`config.mk`:
```
export PLATFORM = ihp-sg13g2
export DESIGN_NAME = rnd_harvester_flat
export DESIGN_NICKNAME = d
export VERILOG_FILES = /design/src/rtl/rnd_harvester_if.sv /design/src/rtl/rnd_harvester.sv /design/src/flat_wrapper.sv
export SDC_FILE = /design/constraint.sdc
export NUM_CORES = 1
export LEC_CHECK = 0
export ABC_AREA = 1
export BUFFER_PORTS_ARGS = -buffer_cell sg13g2_buf_2
export CAP_MARGIN = 40
export CORE_MARGIN = 30
export CORE_UTILIZATION = 30
export DETAILED_ROUTE_END_ITERATION = 16
export PLACE_DENSITY = 0.58
export SYNTH_ARGS = -nofsm -noshare
export SYNTH_HDL_FRONTEND = slang
export SYNTH_SLANG_ARGS = --single-unit
```
`constraint.sdc`:
```
create_clock -name clk -period 2.3 [get_ports clk]
set_input_delay 0.23 -clock clk [delete_from_list [all_inputs] [get_ports clk]]
set_output_delay 0.23 -clock clk [all_outputs]
set_load 0.05 [all_outputs]
```
`src/rtl/rnd_harvester_if.sv`:
```
// rnd_harvester_if
//   Byte delivery channel of the entropy harvester.
//   data_out   : harvested byte, stable while data_valid is high
//   data_valid : data_out holds an unconsumed byte
//   data_ready : consumer accepts the byte (transfer on valid & ready)
//   master modport is the harvester side, slave modport the consumer side.
interface rnd_harvester_if;
    logic [7:0] data_out;
    logic       data_valid;
    logic       data_ready;

    modport master (
        output data_out,
        output data_valid,
        input  data_ready
    );

    modport slave (
        input  data_out,
        input  data_valid,
        output data_ready
    );
endinterface

```
`src/rtl/rnd_harvester.sv`:
```
// rnd_harvester
//   Entropy reader for the ring-oscillator random bank. Synchronizes the
//   asynchronous raw bus, XOR-folds it to one bit per unfrozen cycle,
//   von-Neumann debiases the fold bits, packs accepted bits MSB-first into
//   bytes and hands them out over a valid/ready channel. A repetition-count
//   test on the raw fold bits raises a sticky advisory flag.
// Ports
//   clk         : system clock
//   rst         : asynchronous active-high reset
//   raw_in      : N raw generator bits, asynchronous to clk
//   freeze      : 1 = pause sampling (handshake keeps running)
//   clr         : synchronous clear of harvesting state and sticky flags
//   bus         : byte output channel (data_out / data_valid / data_ready)
//   overflow    : sticky, a completed byte was dropped
//   health_fail : sticky, repetition-count test tripped
module rnd_harvester #(
    parameter int N         = 16,
    parameter int RCT_LIMIT = 32
) (
    input  logic                   clk,
    input  logic                   rst,
    input  logic [N-1:0]           raw_in,
    input  logic                   freeze,
    input  logic                   clr,
    rnd_harvester_if.master        bus,
    output logic                   overflow,
    output logic                   health_fail
);

    localparam int                 RCT_W   = $clog2(RCT_LIMIT + 1);
    localparam logic [RCT_W-1:0]   RCT_MAX = RCT_W'(RCT_LIMIT);
    localparam logic [RCT_W-1:0]   RCT_ONE = RCT_W'(1);

    typedef enum logic {
        PH_FIRST,
        PH_SECOND
    } phase_t;

    // Synchronizer; stage 1 may be metastable and feeds only stage 2.
    logic [N-1:0]     sync1_q;
    logic [N-1:0]     sync2_q;

    phase_t           phase_q;
    logic             a_q;
    // Only the first seven bits of a byte are stored; the eighth is a_q
    // itself at completion, so the byte is {shreg_q, a_q}.
    logic [6:0]       shreg_q;
    logic [6:0]       shreg_d;
    logic [2:0]       cnt_q;
    logic [RCT_W-1:0] rct_q;
    logic [RCT_W-1:0] rct_d;
    logic             prev_f_q;
    logic [7:0]       data_out_q;
    logic             data_valid_q;
    logic             overflow_q;
    logic             health_q;

    logic             fold;
    logic             sample;
    logic             accept;
    logic             byte_done;
    logic             xfer;

    always_ff @(posedge clk or posedge rst) begin
        if (rst) begin
            sync1_q <= '0;
            sync2_q <= '0;
        end else begin
            sync1_q <= raw_in;
            sync2_q <= sync1_q;
        end
    end

    always_comb begin
        fold      = ^sync2_q;
        sample    = ~freeze;
        accept    = sample && (phase_q == PH_SECOND) && (fold != a_q);
        byte_done = accept && (cnt_q == 3'd7);
        shreg_d   = {shreg_q[5:0], a_q};
        xfer      = data_valid_q && bus.data_ready;

        // rct_q == 0 marks "no sample since reset/clr": load 1.
        rct_d = rct_q;
        if ((rct_q == '0) || (fold != prev_f_q)) begin
            rct_d = RCT_ONE;
        end else if (rct_q != RCT_MAX) begin
            rct_d = rct_q + RCT_ONE;
        end
    end

    always_ff @(posedge clk or posedge rst) begin
        if (rst) begin
            phase_q      <= PH_FIRST;
            a_q          <= 1'b0;
            shreg_q      <= '0;
            cnt_q        <= '0;
            rct_q        <= '0;
            prev_f_q     <= 1'b0;
            data_out_q   <= '0;
            data_valid_q <= 1'b0;
            overflow_q   <= 1'b0;
            health_q     <= 1'b0;
        end else if (clr) begin
            phase_q      <= PH_FIRST;
            cnt_q        <= '0;
            rct_q        <= '0;
            data_valid_q <= 1'b0;
            overflow_q   <= 1'b0;
            health_q     <= 1'b0;
        end else begin
            if (sample) begin
                case (phase_q)
                    PH_FIRST: begin
                        a_q     <= fold;
                        phase_q <= PH_SECOND;
                    end
                    PH_SECOND: begin
                        phase_q <= PH_FIRST;
                        if (accept) begin
                            shreg_q <= shreg_d;
                            cnt_q   <= cnt_q + 3'd1;
                        end
                    end
                    default: phase_q <= PH_FIRST;
                endcase

                rct_q    <= rct_d;
                prev_f_q <= fold;
                if (rct_d == RCT_MAX) begin
                    health_q <= 1'b1;
                end
            end

            // A same-edge transfer frees the register, so a completing
            // byte loads instead of being dropped.
            if (byte_done) begin
                if (!data_valid_q || xfer) begin
                    data_out_q   <= {shreg_q, a_q};
                    data_valid_q <= 1'b1;
                end else begin
                    overflow_q <= 1'b1;
                end
            end else if (xfer) begin
                data_valid_q <= 1'b0;
            end
        end
    end

    assign bus.data_out   = data_out_q;
    assign bus.data_valid = data_valid_q;
    assign overflow       = overflow_q;
    assign health_fail    = health_q;

endmodule
```
`src/flat_wrapper.sv`:
```
// flat-port wrapper written by rule: the top's interface ports become plain ports
module rnd_harvester_flat 
#(
    parameter int N         = 16,
    parameter int RCT_LIMIT = 32
)
  (clk, rst, raw_in, freeze, clr, overflow, health_fail, bus_data_out, bus_data_valid, bus_data_ready);
  rnd_harvester_if bus_i ();
  input  logic clk;
  input  logic rst;
  input  logic [N-1:0] raw_in;
  input  logic freeze;
  input  logic clr;
  output logic overflow;
  output logic health_fail;
  output wire logic [$bits(bus_i.data_out)-1:0] bus_data_out;
  output wire logic [$bits(bus_i.data_valid)-1:0] bus_data_valid;
  input wire logic [$bits(bus_i.data_ready)-1:0] bus_data_ready;
  assign bus_data_out = bus_i.data_out;
  assign bus_data_valid = bus_i.data_valid;
  assign bus_i.data_ready = bus_data_ready;
  rnd_harvester #(.N(N), .RCT_LIMIT(RCT_LIMIT)) u_core (.clk(clk), .rst(rst), .raw_in(raw_in), .freeze(freeze), .clr(clr), .bus(bus_i), .overflow(overflow), .health_fail(health_fail));
endmodule
```
==> results of run 1 <==
logic make-up after synthesis:
group,count (synthesis),share of synthesized area (%)
multiplexers,4,1.63
AO/OA/AOI/OAI,20,4.15
XOR/XNOR,24,7.81
AND/OR/NAND/NOR,83,15.2
flip-flops,62,68.1
buffers and inverters,23,3.13
synth_stat cells (all sizes together):
cell     n
nand3b   1
a21o     1
nor2b    1
xor2     6
mux2     4
nor2    12
o21ai   13
nor3     4
buf      3
a21oi    6
nand2b   5
nand2   42
dfrbpq  62
nand3   16
inv     20
nand4    2
xnor2   18
final cells by class:
cell class | count | area share [%]
Sequential cell | 62 | 55.5
Multi-Input combinational cell | 131 | 23.5
Clock buffer | 17 | 7.17
Clock inverter | 2 | 0.199
Timing Repair Buffer | 60 | 11.6
Inverter | 20 | 1.99
state kept, by name, indices dropped and copies added (netlist names):
register	flops
u_core.health_fail	1
u_core.sync2_q	16
u_core.overflow	1
u_core.prev_f_q	1
u_core.bus.data_valid	1
u_core.phase_q	1
u_core.rct_q	6
u_core.cnt_q	3
u_core.a_q	1
u_core.bus.data_out	8
u_core.shreg_q	7
u_core.sync1_q	16
worst paths after layout:
check                                       start                      to  slack (ns)
worst max-delay path            u_core.sync2_q[0]  u_core.bus.data_out[5]        0.77
worst min-delay path                          clr      u_core.health_fail        0.09
worst max register to register  u_core.sync2_q[0]  u_core.bus.data_out[5]        0.77
worst min register to register  u_core.sync1_q[7]       u_core.sync2_q[7]        0.19
max in group asynchronous                     rst       u_core.shreg_q[4]        1.49
min in group asynchronous                     rst         u_core.rct_q[3]        0.30
worst max-delay path, stage by stage, from the launching register on:
cell,delay [ns]
dfrbpq_1,0.20
xor2_1,0.14
nand2_1,0.08
nand2_1,0.06
nand2_1,0.06
nand2_1,0.04
nand2_1,0.08
nand2_2,0.07
nand2_2,0.05
nand2_1,0.04
nand3_1,0.21
nor2_2,0.21
nand3_1,0.11
nand2_1,0.05
stage by stage:
| stage | power (mW) | std cells | worst slack (ns) |
|---|---|---|---|
| 5_1_grt | 2.71 | 292 | 0.562 |
| 6_report | 2.61 | 292 | 0.768 |
| 4_1_cts | 2.64 | 292 | 0.747 |
| 3_3_place_gp | 1.79 | 257 | 0.767 |
| 2_1_floorplan | 1.75 | 216 | 0.775 |
| 3_5_place_dp | 1.80 | 257 | 0.762 |
power by group:
part / internal (mW) / switching [mW]
logic: 0.0953 / 0.101
registers: 1.56 / 0.0386
clock network: 0.525 / 0.283
metal layers:
| metal | routed length (um) | vias to the layer above | GRT usage, % |
|---|---|---|---|
| Metal1 | - | 895 | - |
| Metal2 | 3520 | 622 | 6.97 |
| Metal3 | 2860 | 13 | 4.89 |
| Metal4 | 62 | 0 | 0.0664 |
| Metal5 | 0 | - | 0 |
==> impl_metrics.csv, run 1 <==
group,metric,value,unit
floorplan,start_util,30.4,%
clocking,holdBufCountCts,16,
timing,fin_crit,1.53,ns
cells_and_area,design_area,0.00547,mm2
cells_and_area,fin_nets,313,
floorplan,taps,0,
critical_path,critical_path_class,"flip-flop to flip-flop",
job,maxCapViolCount,0,
critical_path,cp_max_fo,8,
drt,routedWlPerCell,22.1,um
timing,max_freq,653,MHz
clocking,cts.sinks,62,
cells_and_area,multiInputGateArea,0.00128,mm2
cells_and_area,syn_to_final_growth,22.6,%
yosys,yosysWarnings,1,
clocking,cts_tree,"done",
floorplan,core_area,0.0147,mm2
global_routing,antenna_found_initial,0,
yosys,yosys.area.top_type,"dfrbpq_1",
cells_and_area,nFillCells,908,
drt,drt_first_pass_iters,4,
cells_and_area,final_common_cell,"dfrbpq_1",
drt,drc,0,
timing,worstMarginPinSlew,0.284,ns
drt,final_antenna_net_count,0,
critical_path,end_kind,"flip-flop",
yosys,syn_nets,237,
clocking,clkTransAtPathRegs,0.03,ns
timing,slew_headroom,88.7,%
cells_and_area,finish.utilization,37.2,%
clocking,cts-buffers-inserted,17,
cells_and_area,antenna_cells,0,
floorplan,num_rows,32,
drt,drt_wl_total,6440,um
floorplan,die_area,0.0331,mm2
placed_design,placed_area,0.00480,mm2
drt,first_iter_violations,41,
timing,rsz0062_at_grt,"no",
clocking,ctsResizeCount,0,
yosys,ys_seq_area_share,68.1,%
timing,finalSetupViolations,0,
global_routing,grt_pass1_vias,1642,
status,status,"finished, violations left",
clocking,clock_path_buffers,2,
clocking,root_buffer,"buf_4",
min_path,hold_depth,2,
critical_path,ff2ff_path_depth,13,
floorplan,ios,32,
timing,skew,0.00462,ns
yosys,synth_top_area_share,68.1,%
drt,avgViaCountPerCell,5.24,
power,irDropWorstVdd,4.17,mV
yosys,synthTopCellsByArea,"dfrbpq_1 (68%), nand2_1 (6.3%), xnor2_1 (5.9%), nand3_1 (3.3%), o21ai_1 (2.6%)",
yosys,synth_area,0.00446,mm2
yosys,synth-seq-cells,62,
global_routing,grt-ovfl-total,0,
global_routing,grt_pass1_wl,10500,um
timing,tns,0,ns
critical_path,crit_path_start_kind,"flip-flop",
critical_path,crit_required,2.51,ns
yosys,yosysUniqueCellTypes,21,
placed_design,gp_congestion,0.492,
cells_and_area,drive_gt1_share,17.8,%
yosys,netlist_instances,216,
yosys,syn_avg_cell_area,20.6,um2
timing,drv_fanout,1,
critical_path,critPathArrivalTime,1.74,ns
power,leakage,612,nW
status,violations,"fanout limit",
floorplan,die_x,182,um
floorplan,die_h,182,um
timing,hold_viol,0,
timing,whs,0.0891,ns
clocking,clock_latency,0.32,ns
placed_design,dpl.hpwl,4780,um
cells_and_area,regArea,0.00304,mm2
cells_and_area,final_cell_mix,"dfrbpq_1 (62), nand2_1 (39), buf_2 (31)",
min_path,hold_path_class,"primary input to flip-flop",
clocking,postCtsSetupRepairBufs,0,
drt,dr_total_vias,1530,
timing,slew_violations,0,
timing,post-route-period-util,66.6,%
clocking,htreeDepth,4,
placed_design,io_buffers,31,
global_routing,grt_use_total,2.93,%
global_routing,grt_max_degree,17,
power,power-per-cell-area,476,mW/mm2
Power figures use the tool's default switching activity.
==> run 2: changes to the inputs <==
--- a/config.mk
+++ b/config.mk
@@ -11,7 +11,7 @@
 export CORE_MARGIN = 30
 export CORE_UTILIZATION = 30
 export DETAILED_ROUTE_END_ITERATION = 16
-export PLACE_DENSITY = 0.58
+export PLACE_DENSITY = 0.6
 export SYNTH_ARGS = -nofsm -noshare
 export SYNTH_HDL_FRONTEND = slang
 export SYNTH_SLANG_ARGS = --single-unit
==> constraint.sdc (replaced) <==
create_clock -name clk -period 1.2 [get_ports clk]
set_input_delay 0.12 -clock clk [delete_from_list [all_inputs] [get_ports clk]]
set_output_delay 0.12 -clock clk [all_outputs]
set_load 0.05 [all_outputs]
==> impl_metrics.csv, run 2 (synthesized netlist as in run 1, its figures left out) <==
group,metric,value,unit
status,status,"finished, violations left",
status,violations,"fanout limit, setup timing",
critical_path,ff2ff_path_depth,11,
drt,avgViaCountPerCell,5.26,
power,p_total,5.07,mW
timing,slew_headroom,88.0,%
timing,finalSetupViolations,27,
drt,drt_wl_total,6720,um
clocking,cts.sinks,62,
floorplan,ios,32,
timing,rsz0062_at_grt,"yes",
clocking,clkTransAtPathRegs,0.03,ns
floorplan,die_area,0.0331,mm2
critical_path,critPathArrivalTime,1.62,ns
critical_path,end_kind,"flip-flop",
critical_path,r2r-end,"u_core.cnt_q[2]",
floorplan,taps,0,
critical_path,worstReg2RegStart,"u_core.sync2_q[5]",
floorplan,start_util,30.4,%
floorplan,die_h,182,um
clocking,cts_tree,"done",
cells_and_area,antenna_cells,0,
timing,max_freq,703,MHz
placed_design,dpl.hpwl,4920,um
drt,final_antenna_net_count,0,
timing,drv_fanout,1,
floorplan,die_x,182,um
timing,fin_ws,-0.223,ns
timing,post-route-period-util,119,%
critical_path,cp_max_fo,8,
clocking,root_buffer,"buf_4",
drt,drt_first_pass_iters,4,
min_path,holdPathEnd,"u_core.bus.data_valid",
global_routing,grt_pass1_wl,10800,um
timing,hold_viol,0,
floorplan,core_area,0.0147,mm2
timing,worstMarginPinSlew,0.302,ns
clocking,cts-buffers-inserted,17,
drt,drc,0,
power,power-per-cell-area,893,mW/mm2
power,leakage,600,nW
min_path,hold_depth,3,
power,irDropWorstVdd,15.1,mV
drt,dr_total_vias,1589,
critical_path,crit_path_start_kind,"flip-flop",
cells_and_area,final_cells,302,
cells_and_area,final_common_cell,"dfrbpq_1",
clocking,clock_path_buffers,2,
job,maxCapViolCount,0,
clocking,htreeDepth,4,
critical_path,crit_required,1.39,ns
placed_design,dp_slack,-0.248,ns
critical_path,reg2reg_slack,-0.22,ns
timing,slew_violations,0,
timing,skew,0.00347,ns
timing,fin_crit,1.42,ns
global_routing,grt-ovfl-total,0,
cells_and_area,final_cell_mix,"dfrbpq_1 (62), buf_2 (36), nand2_1 (30)",
global_routing,grt_pass1_vias,1712,
placed_design,io_buffers,31,
cells_and_area,drive_gt1_share,25.5,%
clocking,clock_latency,0.33,ns
global_routing,antenna_found_initial,0,
placed_design,dp_cells,263,
critical_path,critical_path_class,"flip-flop to flip-flop",
cells_and_area,syn_to_final_growth,27.3,%
drt,routedWlPerCell,22.3,um
global_routing,grt_use_total,3.01,%
drt,first_iter_violations,53,
placed_design,gp_congestion,0.496,
min_path,worstHoldStart,"clr",
cells_and_area,fin_nets,323,
global_routing,grt_max_degree,17,
floorplan,num_rows,32,
min_path,hold_path_class,"primary input to flip-flop",
## run 2: worst max-delay path by stage
stage,startpoint,to,slack (ns),cells past startpoint
after floorplan,u_core.sync2_q[14],u_core.bus.data_out[0],-0.06,11
after global placement,u_core.sync2_q[14],u_core.shreg_q[6],-0.22,11
final,u_core.sync2_q[5],u_core.cnt_q[2],-0.22,11
after global routing,u_core.sync2_q[14],u_core.bus.data_out[7],-0.36,11
after detailed placement,u_core.sync2_q[14],u_core.cnt_q[2],-0.25,12
after CTS,u_core.sync2_q[15],u_core.cnt_q[2],-0.20,12
## run 2: critical path: stages (launching register included)
cell	delay, ns
dfrbpq_1	0.18
xnor2_1	0.14
xnor2_1	0.15
xnor2_1	0.12
nand2_2	0.06
nand3_1	0.16
nand2_2	0.07
nand3_1	0.12
buf_4	0.14
inv_2	0.05
nand3_1	0.07
o21ai_1	0.05
## run 2: repair_timing
action                     in CTS  in global routing
hold buffers                   17                  0
gates resized for setup        11                  6
pin swaps                      10                  9
setup buffers                   4                  3
hold endpoints to repair       18                  0
setup endpoints to repair      27                 27
## run 2: metrics by stage
| stage | util (%) | TNS (ns) | area, um2 | hold WS, ns |
|---|---|---|---|---|
| after floorplan | - | -0.625 | 4470 | 0.152 |
| after global placement | 33.3 | -4.60 | 4880 | 0.184 |
| after detailed placement | 33.3 | -5.20 | 4880 | 0.184 |
| after CTS | 38.4 | -4.27 | 5650 | 0.0244 |
| after global routing | 38.6 | -8.33 | 5680 | 0.0234 |
| final | 38.6 | -4.86 | 5680 | 0.0324 |
## run 2: per-layer routing
metal,vias to the layer above,part of all wire (%),GRT usage (%),wire (um)
Metal5,-,0,0,0
Metal1,923,-,-,-
Metal4,0,0.46,0,31
Metal2,658,57,7.27,3820
Metal3,8,43,5.02,2870
## run 2: layout make-up
| cell class | instances | area (um2) |
|---|---|---|
| fillers | 917 | 9010 |
| flip-flops and latches | 62 | 3040 |
| multi-input cells | 131 | 1330 |
| repair buffers | 70 | 791 |
| clock buffers | 17 | 392 |
| inverters | 20 | 114 |
| clock inverters | 2 | 10.9 |
## run 2: power by group
group	total, mW	switching (mW)	internal, mW
Combinational	0.439	0.219	0.220
Sequential	3.07	0.0753	2.99
Clock	1.56	0.553	1.01
Total	5.07	0.847	4.22
